[src/rtl/arm_pkg.sv]
// Shared definitions for the EXE-stage hazard/forwarding logic.
//   FWD_*        encodings of the EXE operand-mux selects
//   REG_IDX_W    width of an architectural register index
//   stage_tag_t  register tag carried by a pipeline stage
package arm_pkg;

  localparam int REG_IDX_W = 4;

  // FWD_EXE selects the ALU result that now sits in MEM.
  // FWD_MEM selects the memory-stage result that now sits in WB.
  localparam logic [1:0] FWD_RF  = 2'b00;
  localparam logic [1:0] FWD_MEM = 2'b01;
  localparam logic [1:0] FWD_EXE = 2'b10;

  typedef struct packed {
    logic                 v;
    logic [REG_IDX_W-1:0] dest;
    logic                 wb;
    logic                 mr;
  } stage_tag_t;

endpackage

[src/rtl/hazard_fwd_ctrl_fwd_select.sv]
// Priority forwarding compare for one EXE operand.
//   en        operand is valid and read, and forwarding is enabled
//   src       register index read by the EX instruction
//   mem_act   MEM stage holds a valid, writing instruction
//   mem_dest  MEM stage destination index
//   wb_act    WB stage holds a valid, writing instruction
//   wb_dest   WB stage destination index
//   sel       operand mux select (FWD_RF / FWD_MEM / FWD_EXE)
module fwd_select
  import arm_pkg::*;
(
  input  logic                 en,
  input  logic [REG_IDX_W-1:0] src,
  input  logic                 mem_act,
  input  logic [REG_IDX_W-1:0] mem_dest,
  input  logic                 wb_act,
  input  logic [REG_IDX_W-1:0] wb_dest,
  output logic [1:0]           sel
);

  // The MEM stage holds the newer value, so it wins when both stages match.
  always_comb begin
    sel = FWD_RF;
    if (en) begin
      if (mem_act && (mem_dest == src)) begin
        sel = FWD_EXE;
      end else if (wb_act && (wb_dest == src)) begin
        sel = FWD_MEM;
      end
    end
  end

endmodule

[src/rtl/hazard_fwd_ctrl.sv]
// Hazard controller between ID and EXE. Shadows the register tags of the
// EX, MEM and WB stages and derives operand forwarding, load-use stall,
// branch flush and saturating stall/flush counters.
//   clk, rst        clock; asynchronous active-low reset
//   id_*            decode fields of the instruction currently in ID
//   branch_taken    EX instruction redirects the PC this cycle
//   forward1/2      EXE operand mux selects
//   stall           hold PC and IF/ID, bubble into ID/EX
//   flush           clear IF/ID and ID/EX this edge
//   stall_cnt       saturating count of stall cycles
//   flush_cnt       saturating count of flush cycles
module hazard_fwd_ctrl
  import arm_pkg::*;
#(
  parameter int FWD_EN = 1,
  parameter int CNT_W  = 16
) (
  input  logic                 clk,
  input  logic                 rst,
  input  logic                 id_valid,
  input  logic [REG_IDX_W-1:0] id_src1,
  input  logic [REG_IDX_W-1:0] id_src2,
  input  logic                 id_two_src,
  input  logic [REG_IDX_W-1:0] id_dest,
  input  logic                 id_wb_en,
  input  logic                 id_mem_read,
  input  logic                 branch_taken,
  output logic [1:0]           forward1,
  output logic [1:0]           forward2,
  output logic                 stall,
  output logic                 flush,
  output logic [CNT_W-1:0]     stall_cnt,
  output logic [CNT_W-1:0]     flush_cnt
);

  localparam logic FWD_ON = (FWD_EN != 0);

  function automatic logic [CNT_W-1:0] sat_inc(input logic [CNT_W-1:0] c);
    if (&c) begin
      return c;
    end
    return c + {{(CNT_W-1){1'b0}}, 1'b1};
  endfunction

  // EX stage carries its source tags too, since forwarding is resolved there.
  stage_tag_t           ex_q, ex_d;
  logic [REG_IDX_W-1:0] ex_src1_q, ex_src1_d;
  logic [REG_IDX_W-1:0] ex_src2_q, ex_src2_d;
  logic                 ex_two_q, ex_two_d;

  // Past EX only the write-back tag matters; load status no longer affects anything.
  logic                 mem_v_q, mem_v_d;
  logic                 mem_wb_q, mem_wb_d;
  logic [REG_IDX_W-1:0] mem_dest_q, mem_dest_d;
  logic                 wb_v_q, wb_v_d;
  logic                 wb_wb_q, wb_wb_d;
  logic [REG_IDX_W-1:0] wb_dest_q, wb_dest_d;

  logic [CNT_W-1:0]     stall_cnt_q, stall_cnt_d;
  logic [CNT_W-1:0]     flush_cnt_q, flush_cnt_d;

  logic                 ex_hit1, ex_hit2, mem_hit, raw_hit;

  // Forwarding selects
  fwd_select u_fwd1 (
    .en       (FWD_ON && ex_q.v),
    .src      (ex_src1_q),
    .mem_act  (mem_v_q && mem_wb_q),
    .mem_dest (mem_dest_q),
    .wb_act   (wb_v_q && wb_wb_q),
    .wb_dest  (wb_dest_q),
    .sel      (forward1)
  );

  fwd_select u_fwd2 (
    .en       (FWD_ON && ex_q.v && ex_two_q),
    .src      (ex_src2_q),
    .mem_act  (mem_v_q && mem_wb_q),
    .mem_dest (mem_dest_q),
    .wb_act   (wb_v_q && wb_wb_q),
    .wb_dest  (wb_dest_q),
    .sel      (forward2)
  );

  // Stall / flush decision from shadow state and ID fields
  always_comb begin
    ex_hit1 = ex_q.v && ex_q.wb && (ex_q.dest == id_src1);
    ex_hit2 = ex_q.v && ex_q.wb && id_two_src && (ex_q.dest == id_src2);
    mem_hit = mem_v_q && mem_wb_q &&
              ((mem_dest_q == id_src1) || (id_two_src && (mem_dest_q == id_src2)));
    if (FWD_ON) begin
      // Only a load in EX cannot be forwarded in time.
      raw_hit = ex_q.mr && (ex_hit1 || ex_hit2);
    end else begin
      // WB is excluded: the register file writes in the first half-cycle.
      raw_hit = ex_hit1 || ex_hit2 || mem_hit;
    end
    flush = branch_taken;
    // A flush discards the ID instruction anyway, so it overrides the stall.
    stall = id_valid && raw_hit && !branch_taken;
  end

  // Next shadow state and counters
  always_comb begin
    ex_d      = ex_q;
    ex_src1_d = ex_src1_q;
    ex_src2_d = ex_src2_q;
    ex_two_d  = ex_two_q;
    if (stall || flush) begin
      ex_d.v = 1'b0;
    end else begin
      ex_d.v    = id_valid;
      ex_d.dest = id_dest;
      ex_d.wb   = id_wb_en;
      ex_d.mr   = id_mem_read;
      ex_src1_d = id_src1;
      ex_src2_d = id_src2;
      ex_two_d  = id_two_src;
    end
    mem_v_d     = ex_q.v;
    mem_wb_d    = ex_q.wb;
    mem_dest_d  = ex_q.dest;
    wb_v_d      = mem_v_q;
    wb_wb_d     = mem_wb_q;
    wb_dest_d   = mem_dest_q;
    stall_cnt_d = stall ? sat_inc(stall_cnt_q) : stall_cnt_q;
    flush_cnt_d = flush ? sat_inc(flush_cnt_q) : flush_cnt_q;
  end

  // State register: reset clears only the control bits; tags are don't-care while invalid.
  always_ff @(posedge clk or negedge rst) begin
    if (!rst) begin
      ex_q.v      <= 1'b0;
      ex_q.wb     <= 1'b0;
      ex_q.mr     <= 1'b0;
      mem_v_q     <= 1'b0;
      mem_wb_q    <= 1'b0;
      wb_v_q      <= 1'b0;
      wb_wb_q     <= 1'b0;
      stall_cnt_q <= '0;
      flush_cnt_q <= '0;
    end else begin
      ex_q        <= ex_d;
      ex_src1_q   <= ex_src1_d;
      ex_src2_q   <= ex_src2_d;
      ex_two_q    <= ex_two_d;
      mem_v_q     <= mem_v_d;
      mem_wb_q    <= mem_wb_d;
      mem_dest_q  <= mem_dest_d;
      wb_v_q      <= wb_v_d;
      wb_wb_q     <= wb_wb_d;
      wb_dest_q   <= wb_dest_d;
      stall_cnt_q <= stall_cnt_d;
      flush_cnt_q <= flush_cnt_d;
    end
  end

  assign stall_cnt = stall_cnt_q;
  assign flush_cnt = flush_cnt_q;

endmodule

[config.mk]
export PLATFORM = asap7
export DESIGN_NAME = hazard_fwd_ctrl
export DESIGN_NICKNAME = d
export VERILOG_FILES = /design/src/rtl/arm_pkg.sv /design/src/rtl/hazard_fwd_ctrl_fwd_select.sv /design/src/rtl/hazard_fwd_ctrl.sv
export SDC_FILE = /design/constraint.sdc
export NUM_CORES = 1
export LEC_CHECK = 0
export BUFFER_PORTS_ARGS = -buffer_cell BUFx2_ASAP7_75t_R
export CORE_UTILIZATION = 50
export CORNER = WC
export DETAILED_ROUTE_END_ITERATION = 16
export HOLD_SLACK_MARGIN = 5.0
export PLACE_DENSITY = 0.76
export REMOVE_ABC_BUFFERS = 1
export SYNTH_ARGS = -nofsm -noshare
export SYNTH_HDL_FRONTEND = slang
export SYNTH_SLANG_ARGS = --single-unit
[constraint.sdc]
# times in ps, capacitances in fF
create_clock -name clk -period 460 [get_ports clk]
set_input_delay 46 -clock clk [delete_from_list [all_inputs] [get_ports clk]]
set_output_delay 46 -clock clk [all_outputs]
set_load 2 [all_outputs]
[asap7_excerpts/config.mk]
# Some lines of asap7/config.mk
# A value set with ?= is a default, which the design's own settings replace.
export DONT_USE_CELLS          = *x1p*_ASAP7* *xp*_ASAP7*
export DONT_USE_CELLS          += SDF* ICG*
export IO_PLACER_H             ?= M4
export IO_PLACER_V             ?= M5
export MIN_ROUTING_LAYER       ?= M2
export MIN_CLK_ROUTING_LAYER   ?= M4
export MAX_ROUTING_LAYER       ?= M7
[asap7_excerpts/tech.lef]
# Some lines of asap7/lef/asap7_tech_1x_201209.lef
LAYER M2
  TYPE ROUTING ;
  DIRECTION HORIZONTAL ;
  WIDTH 0.018 ;
  PITCH 0.045 0.036 ;
END M2
LAYER M3
  TYPE ROUTING ;
  DIRECTION VERTICAL ;
  PITCH 0.036 ;
  WIDTH 0.018 ;
END M3
LAYER M4
  TYPE ROUTING ;
  DIRECTION HORIZONTAL ;
  PITCH 0.048 ;
  WIDTH 0.024 ;
END M4
LAYER M5
  TYPE ROUTING ;
  DIRECTION VERTICAL ;
  PITCH 0.048 ;
  WIDTH 0.024 ;
END M5
LAYER M6
  TYPE ROUTING ;
  DIRECTION HORIZONTAL ;
  PITCH 0.064 ;
  WIDTH 0.032 ;
END M6
LAYER M7
  TYPE ROUTING ;
  DIRECTION VERTICAL ;
  PITCH 0.064 ;
  WIDTH 0.032 ;
  TYPE ROUTING ;
  DIRECTION VERTICAL ;
END M7
# Some lines of asap7/lef/asap7sc7p5t_28_R_1x_220121a.lef
SITE asap7sc7p5t
  CLASS CORE ;
  SIZE 0.054 BY 0.270 ;
END asap7sc7p5t
[asap7_excerpts/setRC.tcl]
# Some lines of asap7/setRC.tcl
# Resistance in kohm and capacitance in fF, per um of wire. Final timing uses extracted values instead.
set_layer_rc -layer M2 -resistance 4.62311E-02 -capacitance 1.84542E-01
set_layer_rc -layer M3 -resistance 3.63251E-02 -capacitance 1.53955E-01
set_layer_rc -layer M4 -resistance 2.03083E-02 -capacitance 1.89434E-01
set_layer_rc -layer M5 -resistance 1.93005E-02 -capacitance 1.71593E-01
set_layer_rc -layer M6 -resistance 1.18619E-02 -capacitance 1.76146E-01
set_layer_rc -layer M7 -resistance 1.25311E-02 -capacitance 1.47030E-01
set_wire_rc -signal -resistance 3.23151E-02 -capacitance 1.73323E-01
set_wire_rc -clock -resistance 5.13971E-02 -capacitance 1.44549E-01
[asap7_excerpts/cells.lib]
/* Excerpt of the cell library that the flow read, with its values unchanged. It holds, for a
   selection of cell families, the type with the most total area after synthesis (run 1). It also
   covers part of the worst setup path after layout (run 1). Some of that path's arcs have their
   delay table, in full. Of an arc's conditions, only those that set its delay on the path are kept.
   All files have the units and conditions of the first. Other cells, attributes and tables are
   omitted. */
/* asap7/lib/NLDM/asap7sc7p5t_AO_RVT_SS_nldm_211120.lib.gz */
library (asap7sc7p5t_AO_RVT_SS_nldm_211120) {
  delay_model : table_lookup;
  capacitive_load_unit (1,ff);
  leakage_power_unit : "1pW";
  time_unit : "1ps";
  voltage_unit : "1V";
  nom_temperature : 100;
  nom_voltage : 0.63;
  operating_conditions (PVT_0P63V_100C) {
    process : 1;
    temperature : 100;
    voltage : 0.63;
  }
  lu_table_template (delay_template_7x7_x1) {
    variable_1 : input_net_transition;
    variable_2 : total_output_net_capacitance;
  }
  cell (AO21x2_ASAP7_75t_R) {
    area : 0.10206;
    pin (Y) {
      direction : output;
      function : "(A1 * A2) + (B)";
      timing () {
        related_pin : "A1";
        timing_sense : positive_unate;
        timing_type : combinational;
        cell_fall (delay_template_7x7_x1) {
          index_1 ("5, 10, 20, 40, 80, 160, 320");
          index_2 ("1.44, 2.88, 5.76, 11.52, 23.04, 46.08, 92.16");
          values ( \
            "36.7814, 42.1125, 50.8241, 65.9798, 94.4474, 150.405, 261.918", \
            "38.3347, 43.5485, 52.314, 67.4405, 95.9161, 151.915, 263.329", \
            "40.9949, 46.3296, 55.0408, 70.2139, 98.6804, 154.648, 266.169", \
            "47.3622, 52.8475, 61.3008, 76.736, 105.008, 161.153, 272.531", \
            "58.1453, 63.6207, 72.4629, 87.641, 116.129, 172.059, 283.592", \
            "72.9078, 78.7103, 87.9028, 103.447, 132.026, 188.08, 299.493", \
            "92.5833, 98.9202, 108.694, 124.735, 153.721, 209.833, 321.661" \
          );
        }
      }
    }
    pin (A1) {
      direction : input;
      capacitance : 0.514953;
    }
    pin (A2) {
      direction : input;
      capacitance : 0.529686;
    }
    pin (B) {
      direction : input;
      capacitance : 0.530288;
    }
  }
}
/* asap7/lib/NLDM/asap7sc7p5t_INVBUF_RVT_SS_nldm_220122.lib.gz */
library (asap7sc7p5t_INVBUF_RVT_SS_nldm_211120) {
  cell (INVx1_ASAP7_75t_R) {
    area : 0.04374;
    leakage_power () {
      value : 707.158;
    }
    pin (Y) {
      direction : output;
      function : "!A";
    }
    pin (A) {
      direction : input;
      capacitance : 0.578766;
    }
  }
}
/* asap7/lib/NLDM/asap7sc7p5t_SEQ_RVT_SS_nldm_220123.lib */
library (asap7sc7p5t_SEQ_RVT_SS_nldm_220123) {
  cell (DFFASRHQNx1_ASAP7_75t_R) {
    area : 0.37908;
    leakage_power () {
      value : 4004.39;
    }
    pin (QN) {
      direction : output;
      function : "IQN";
    }
    pin (CLK) {
      direction : input;
      capacitance : 0.433982;
    }
    pin (D) {
      direction : input;
      capacitance : 0.527811;
    }
    pin (RESETN) {
      direction : input;
      capacitance : 0.704025;
    }
    pin (SETN) {
      direction : input;
      capacitance : 1.02641;
    }
    ff (IQN,IQNN) {
      clear : "!SETN";
      clocked_on : "CLK";
      next_state : "!D";
      preset : "!RESETN";
    }
  }
}
/* asap7/lib/NLDM/asap7sc7p5t_SIMPLE_RVT_SS_nldm_211120.lib.gz */
library (asap7sc7p5t_SIMPLE_RVT_SS_nldm_211120) {
  lu_table_template (delay_template_7x7_x1) {
    variable_1 : input_net_transition;
    variable_2 : total_output_net_capacitance;
  }
  cell (NAND2x1_ASAP7_75t_R) {
    area : 0.08748;
    pin (Y) {
      direction : output;
      function : "(!A) + (!B)";
      timing () {
        related_pin : "B";
        timing_sense : negative_unate;
        timing_type : combinational;
        cell_rise (delay_template_7x7_x1) {
          index_1 ("5, 10, 20, 40, 80, 160, 320");
          index_2 ("0.72, 1.44, 2.88, 5.76, 11.52, 23.04, 46.08");
          values ( \
            "12.3744, 17.2705, 26.6898, 45.2205, 82.0822, 155.694, 302.851", \
            "13.9611, 18.9133, 28.3629, 46.9443, 83.8282, 157.491, 304.64", \
            "17.548, 22.3197, 31.8669, 50.5575, 87.4359, 161.049, 308.168", \
            "23.1055, 29.3877, 39.2225, 57.8283, 94.6082, 168.332, 315.63", \
            "30.7731, 39.3122, 52.6255, 72.7843, 109.539, 182.741, 330.503", \
            "41.2719, 53.0757, 71.5333, 99.1841, 140.36, 213.306, 360.3", \
            "56.4957, 71.9807, 96.7436, 134.789, 192.036, 275.345, 422.132" \
          );
        }
      }
    }
    pin (A) {
      direction : input;
      capacitance : 0.924899;
    }
    pin (B) {
      direction : input;
      capacitance : 0.924444;
    }
  }
  cell (XNOR2x2_ASAP7_75t_R) {
    area : 0.16038;
    leakage_power () {
      value : 3279.96;
    }
    pin (Y) {
      direction : output;
      function : "(A * B) + (!A * !B)";
      timing () {
        related_pin : "B";
        timing_sense : negative_unate;
        timing_type : combinational;
        when : "!A";
        cell_fall (delay_template_7x7_x1) {
          index_1 ("5, 10, 20, 40, 80, 160, 320");
          index_2 ("1.44, 2.88, 5.76, 11.52, 23.04, 46.08, 92.16");
          values ( \
            "51.3078, 56.915, 65.9731, 81.4372, 110.101, 166.17, 277.841", \
            "52.9318, 58.5412, 67.5719, 83.0683, 111.733, 167.797, 279.48", \
            "55.9515, 61.5495, 70.5937, 86.0931, 114.759, 170.833, 282.501", \
            "61.3654, 66.9726, 76.0082, 91.496, 120.165, 176.244, 287.913", \
            "69.093, 74.6678, 83.7015, 99.2027, 127.833, 183.915, 295.574", \
            "80.7825, 86.3606, 95.3609, 110.77, 139.363, 195.42, 307.062", \
            "97.6364, 103.203, 112.251, 127.734, 156.332, 212.305, 323.952" \
          );
        }
      }
    }
    pin (A) {
      direction : input;
      capacitance : 0.902191;
    }
    pin (B) {
      direction : input;
      capacitance : 0.858791;
    }
  }
}
Use of the excerpt's cells after synthesis (run 1)
{ "synth_cells_by_type": {"columns": ["cell_type", "n", "total_area_um2"], "rows": [
  ["DFFASRHQNx1", 39, 14.784],
  ["XNOR2x2", 23, 3.689],
  ["INVx1", 64, 2.799],
  ["NAND2x1", 12, 1.050],
  ["other types (30)", 171, 22.599],
  ["total", 309, 44.921]
]} }

Cell delays on the worst setup path of the routed design (run 1)
Extracted parasitics: loads include the wires, and delays are computed at the effective capacitance, not at the whole load.
{ "layout_path_start": {"kind": "register -> register", "launch_clk_at_ps": 93.8} }
{ "layout_path_arcs": {"columns": ["cell_type", "pins", "edges", "wire_delay_in_ps", "in_slew_ps", "fanout", "output_load_fF", "cell_delay_ps", "out_arrival_ps"], "rows": [
  ["DFFHQNx1", "CLK -> QN", "rise -> rise", 0.0, 49.3, 4, 3.39, 107.3, 201.1],
  ["XNOR2x2", "B -> Y", "rise -> fall", 0.2, 66.6, 1, 0.79, 64.0, 265.3],
  ["OR4x1", "D -> Y", "fall -> fall", 0.1, 15.9, 1, 0.64, 58.3, 323.6],
  ["AO21x2", "A1 -> Y", "fall -> fall", 0.1, 21.1, 2, 2.64, 45.6, 369.3],
  ["BUFx3", "A -> Y", "fall -> fall", 0.2, 24.3, 19, 16.31, 56.3, 425.8],
  ["BUFx4f", "A -> Y", "fall -> fall", 2.4, 66.6, 15, 10.07, 55.2, 483.5],
  ["NAND2x1", "B -> Y", "fall -> rise", 0.3, 36.2, 2, 1.26, 26.5, 510.3],
  ["OA21x2", "A2 -> Y", "rise -> rise", 0.1, 39.0, 1, 0.57, 37.0, 547.4]
]} }
{ "layout_path_end": {"t_arrival_ps": 547.4, "required_time_ps": 525.5, "slack_ps": -21.9} }

==> summary.md, run 1 <==
| Metric | Value |
|---|---|
| Reg2reg path depth | 7 |
| Routed wire length | approximately 830 microns |
| Worst R2R Start | mem_dest_d[2]$_DFFE_PP_ |
| Antenna cells | 0 |
| Seq pwr share | between 40% and 50% |
| GRT overflow | 0 |
| Final Hold Fails | 0 |
| GR Util M4 | 3.46% |
| Leak | 621 nW |
| Commonest non-fill, non-tap cells in the layout | BUFx2 (116), INVx1 (63), DFFASRHQNx1 (39), TIEHIx1 (39), XNOR2x2 (23) |
| Area grow syn2layout | 30.2% |
| Post-layout min period | 482 ps |
| Adder-cell share of the synthesized area | 0% |
| P_sw | 0.110 mW |
| Max FO, Critical Path | 19 |
| CTS clk-pin slew, worst paths | slightly below 50 ps |
| Vias in the first global route | between 3,000 and 4,000 |
| Routed Antenna Nets | 0 |
| Post-synth ARST share | 65.0% |
| Worst Tran Pin Value | roughly 160 ps |
| Gr usage total | 8.02% |
| GR Util M2 | 16.9% |
| DIE AREA | 132 sq um |
| Clk Latency, worst-skew pair | 96 ps |
| Clk sinks | 60 |
| Outcome | finished with violations |
| WL/cell | 1.54 microns |
| DRT M2 WL | 301 microns |
| Grt peak-use layer | M2 |
| Simple-gate area share of the yosys netlist | between 10% and 20% |
| Compound-Gate Fraction of Synth Area | 10.0% |
| Final HPWL DP | 594 microns |
| M3 wire length | 417 microns |
| WP data required | roughly 530 ps |
| Post-route setup TNS | -118 ps |
| Predominant post-synthesis flop cell | DFFASRHQNx1 |
| Worst hold margin | between 10 and 15 ps |
| Fin nets | ~500 |
| Number of port buffers | 56 |
| Pwr dens | 5720 nW/um^2 |
| CP Launch Point | mem_dest_d[2]$_DFFE_PP_ |
| Initial Util | about 52% |
| Netlist cell types | 34 |
| Worst Hold Class | in2async |
| TritonRoute pass-1 iters | 4 |
| Pins Over Slew Limit | 0 |
| VDD IR max | 0.00203 V |
| GPL Wtd Cong | 0.542 |
| Setup violators final | 8 |
| CTS root buf | BUFx2 |
| Startpoint Class | register |
| Via density per instance | 5.97 |
| First-pass GRT wire length | 1380 microns |
| H-tree depth | 3 |
| Combinational share of power | about a third |
| Clock skew | 9.58 ps |
| Seq/Total Area, Yosys | 46.5% |
| FF+latch count, synth | 60 |
| Critical path class | reg2reg |
| Max-cap violations | 0 |
| Switching Share | between 30% and 40% |
| Syn. warnings | 7 |
| Main combinational cell family by area after synthesis | simple AND/OR/NAND/NOR gates |
| DR WL M4 | 74 microns |
| Fmax | slightly above 2000 MHz |
| RSZ-0062 raised after global routing | yes |
| Via count | 3,229 |
| Crit path DAT | 547 ps |
| Dpl ws | -15.9 ps |
| TritonCTS clock tree | done |
| Rows | 34 |
| Syn Inst Count | 309 |
| Internal | 0.224 mW |
| Post-route setup slack | -21.9 ps |
| Drc violations | 0 |
| Post-layout util | about 67% |
| Layout cell share with drive strength beyond 1 | 42.1% |
| Failing checks | negative setup slack |
| Clock network power share | 23.7% |
| Max-Slew Margin vs Limit | 48.6% |
| I/O Pins | 57 |
| Initial DRC Count | 57 |
| # fillers | 457 |
| Core footprint | between 80 and 90 sq um |
| Die H | between 10 and 15 microns |
| M3 Use GR | between 10% and 20% |
| Clk buf depth | 2 |
| Die width | 11.5 microns |
| CTS Buf Count | 9 |
| Xor-xnor portion of the synthesized cell area | 15.4% |
| Largest net degree at the start of global routing | 56 |
| Cell area after synthesis | 44.9 sq um |
| Synthesized area per cell | around 0.15 sq um |
| Final period utilization | 105% |
| CP endpoint kind | register |
| Commonest non-fill, non-tap cell in the layout | BUFx2 |
## per-layer routing
layer | vias up | part of all wire, %
M1 | 1265 | -
M2 | 1736 | 36
M3 | 184 | 50
M4 | 44 | 8.9
M5 | 0 | 4.6
M6 | 0 | 0
M7 | - | 0
## timing repair
action | in CTS | in global routing
pin swaps | 12 | 10
hold buffers | 19 | 0
setup buffers | 17 | 7
endpoints found under the setup margin | 20 | 30
gates cloned | 1 | 1
hold endpoints to repair | 54 | 0
resized for setup | 9 | 5
## through the flow
stage | power (mW) | cell area (sq um) | instances
floorplan | 0.221 | 45.6 | 337
global placement | 0.251 | 53.2 | 480
detailed placement | 0.252 | 53.2 | 480
CTS | 0.335 | 57.7 | 533
global route | 0.347 | 58.5 | 541
finish | 0.335 | 58.5 | 541
## final cells by class
type	count	area, sq um	share of cell area [%]
Timing Repair Buffer	118	8.94	15.3
Sequential cell	60	20.9	35.7
Inverter	64	2.83	4.84
Tie cell	39	1.71	2.92
Clock inverter	5	0.394	0.673
Clock buffer	11	1.06	1.82
Multi-Input combinational cell	176	20.7	35.3
Tap cell	68	1.98	3.39
## cell families after synthesis
| family | after synthesis |
|---|---|
| buf+inv | 74 |
| other cells | 1 |
| compound gates | 41 |
| xor+xnor | 42 |
| simple gates | 91 |
| flops | 60 |
## Yosys cell counts (7+ instances only)
library cell / count / share of area, %
OR4x1: 11 / 2.5
AO21x1: 18 / 3.5
XOR2x2: 7 / 2.5
XNOR2x2: 23 / 8.2
DFFHQNx1: 21 / 14
NAND2x1: 12 / 2.3
OA21x2: 11 / 2.5
XNOR2x1: 12 / 4.7
OR3x1: 22 / 4.3
INVx1: 64 / 6.2
DFFASRHQNx1: 39 / 33
OR5x1: 7 / 1.8
AND3x1: 15 / 2.9
## sequential cells by signal, summed over array words and instances (netlist names)
register and count:
mem_dest_q 4, stall_cnt 16, mem_v_d 1, wb_v_q 1, mem_wb_d 1, mem_wb_q 1, ex_q 1, ex_src1_q 4
ex_src2_q 4, mem_v_q 1, wb_dest_q 4, mem_dest_d 4, flush_cnt 16, wb_wb_q 1, ex_two_q 1
## worst paths after layout
| path | end | slack [ps] |
|---|---|---|
| min reg2reg | mem_wb_q$_DFF_PN0_ | 79 |
| max reg2reg | ex_q[0]$_DFFE_PN0N_ | -22 |
| max in group asynchronous | stall_cnt[7]$_DFFE_PN0P_ | 384 |
| min in group clk | ex_q[0]$_DFFE_PN0N_ | 14 |
| min | flush_cnt[2]$_DFFE_PN0P_ | 14 |
| max | ex_q[0]$_DFFE_PN0N_ | -22 |
## worst max-delay path, cell delays in order, from the launching register on
cell and delay (ps):
DFFHQNx1 107, XNOR2x2 64, OR4x1 58, AO21x2 46
BUFx3 56, BUFx4f 55, NAND2x1 27, OA21x2 37
## power groups by stage
stage	logic, mW	registers, mW	clock network, mW
4_1_cts	0.110	0.145	0.0801
3_5_place_dp	0.103	0.149	0
6_report	0.110	0.145	0.0794
5_1_grt	0.117	0.147	0.0840
2_1_floorplan	0.0713	0.150	0
3_3_place_gp	0.102	0.149	0
(Power assumes the default switching activity.)
==> run 2: changes to the inputs <==
--- a/config.mk
+++ b/config.mk
@@ -11,6 +11,7 @@
 export DETAILED_ROUTE_END_ITERATION = 16
 export HOLD_SLACK_MARGIN = 5.0
 export PLACE_DENSITY = 0.76
+export RECOVER_POWER = 50
 export REMOVE_ABC_BUFFERS = 1
 export SYNTH_ARGS = -nofsm -noshare
 export SYNTH_HDL_FRONTEND = slang
==> summary.md, run 2 (synthesized netlist as in run 1, its figures left out) <==
| Metric | Value |
|---|---|
| Layout Cells excl Fill | roughly 540 |
| Clock skew | 9.58 ps |
| Worst Tran Pin Value | 373 ps |
| Pins Over Slew Limit | 56 |
| Switching Share | 32.8% |
| CP endpoint kind | register |
| TritonRoute pass-1 iters | 4 |
| Layout cell share with drive strength beyond 1 | 42.1% |
| Commonest non-fill, non-tap cell in the layout | BUFx2 |
| Fin nets | slightly below 500 |
| Outcome | finished with violations |
| P_sw | 0.110 mW |
| M3 wire length | 417 microns |
| WP data required | 525 ps |
| Max-cap violations | 0 |
| Routed Antenna Nets | 0 |
| Reg2reg path depth | 7 |
| Final HPWL DP | 594 microns |
| Fmax | 2080 MHz |
| Post-layout min period | between 400 and 500 ps |
| Hold Path Depth | 4 |
| DRT M2 WL | 301 microns |
| Largest net degree at the start of global routing | 56 |
| Antenna cells | 0 |
| Die H | 11.5 microns |
| CTS clk-pin slew, worst paths | 49 ps |
| CTS root buf | BUFx2 |
| Clk sinks | 60 |
| Final Hold Fails | 0 |
| Setup violators final | 8 |
| CTS Buf Count | 9 |
| Initial Util | 51.8% |
| Final period utilization | 105% |
| WL/cell | 1.54 microns |
| Leak | 620 nW |
| GR Util M2 | 16.9% |
| TritonCTS clock tree | done |
| Failing checks | max-slew violations, negative setup slack |
| GRT overflow | 0 |
| Area post-placement | between 50 and 60 sq um |
| Core footprint | 86.8 sq um |
| Die width | 11.5 microns |
| GPL Wtd Cong | 0.542 |
| First-pass GRT wire length | 1380 microns |
| CP Launch Point | mem_dest_d[2]$_DFFE_PP_ |
| H-tree depth | 3 |
| Initial DRC Count | 57 |
| Max FO, Critical Path | 19 |
| Area grow syn2layout | 30.1% |
| Combinational share of power | 32.9% |
| Reg2reg setup slack | -22 ps |
| Gr usage total | 8.02% |
| Crit path DAT | 547 ps |
| Clk Latency, worst-skew pair | 96 ps |
| Via density per instance | 5.98 |
| RSZ-0062 raised after global routing | yes |
| I/O Pins | 57 |
| Pwr dens | roughly 5700 nW/um^2 |
| VDD IR max | 0.00203 V |
| Vias in the first global route | between 3,000 and 4,000 |
| DIE AREA | 132 sq um |
| Hold path startpoint | branch_taken |
| Via count | 3,233 |
| Drc violations | 0 |
| Placed instance count | 480 |
| DR WL M4 | 74 microns |
| Grt peak-use layer | M2 |
| Reg area | 20.9 sq um |
| Internal | 0.224 mW |
| Worst R2R Start | mem_dest_d[2]$_DFFE_PP_ |
| Max-Slew Margin vs Limit | -16.7% |
| Critical path class | reg2reg |
| Post-layout util | about two thirds |
| Startpoint Class | register |
| Routed wire length | 831 microns |
| Area of the multi-input gates | between 20 and 25 sq um |
| GR Util M4 | 3.46% |
| Worst Hold Class | in2reg |
| Clk buf depth | 2 |
| # fillers | roughly 460 |
| Seq pwr share | 43.3% |
| Rows | 34 |
| Clock network power share | between 20% and 30% |
| Commonest non-fill, non-tap cells in the layout | BUFx2 (118), INVx1 (63), DFFASRHQNx1 (39), TIEHIx1 (39), XNOR2x2 (23) |
| Post-route setup slack | -21.9 ps |
| Number of port buffers | 56 |
| Post-route cell area | 58.4 sq um |
| M3 Use GR | 16.0% |
## run 2: repair_timing
item,CTS,global route
setup endpoints to repair,20,30
hold buffers,19,0
pin swaps,12,10
endpoints found under the hold margin,54,0
setup buffers,17,7
gates resized for setup,9,5
gates cloned,1,1
## run 2: worst paths after layout
kind,endpoint
setup / recovery,ex_q[0]$_DFFE_PN0N_
hold / removal,ex_q[0]$_DFFE_PN0N_
setup reg to reg,ex_q[0]$_DFFE_PN0N_
hold reg to reg,mem_wb_q$_DFF_PN0_
max in group asynchronous,stall_cnt[7]$_DFFE_PN0P_
min in group asynchronous,flush_cnt[2]$_DFFE_PN0P_
## run 2: critical path, cell delays in order, from the launching register on
cell and delay [ps]:
DFFHQNx1 107, XNOR2x2 64, OR4x1 58, AO21x2 46, BUFx3 56, BUFx4f 55
NAND2x1 27, OA21x2 37
## run 2: per-stage QoR
step / TNS, ps / hold WS [ps] / setup slack (ps) / total power, mW
after floorplan: -1831 / 17.8 / -96.8 / 0.221
after global placement: -62.5 / 73.3 / -5.46 / 0.251
after detailed placement: -187 / 74.3 / -15.9 / 0.252
after CTS: -88.1 / 9.84 / -26.3 / 0.335
after global routing: -310 / 6.89 / -30.8 / 0.347
final: -118 / 14.3 / -21.9 / 0.335
## run 2: area by class of cell
cell class,instances,share of cell area [%]
Sequential cell,60,35.8
Multi-Input combinational cell,176,35.4
Timing Repair Buffer,118,15.2
Inverter,64,4.84
Tap cell,68,3.39
Tie cell,39,2.92
Clock buffer,11,1.82
Clock inverter,5,0.674
## run 2: power groups by stage
stage | Sequential [mW] | Clock, mW | Combinational (mW)
floorplan | 0.150 | 0 | 0.0713
global placement | 0.149 | 0 | 0.102
detailed placement | 0.149 | 0 | 0.103
CTS | 0.145 | 0.0801 | 0.110
global route | 0.147 | 0.0840 | 0.117
finish | 0.145 | 0.0794 | 0.110
## run 2: metal layers
metal / vias to the layer above / share of wire, %
M1: 1265 / -
M2: 1740 / 36
M6: 0 / 0
M7: - / 0
M4: 44 / 8.9
M3: 184 / 50
M5: 0 / 4.6
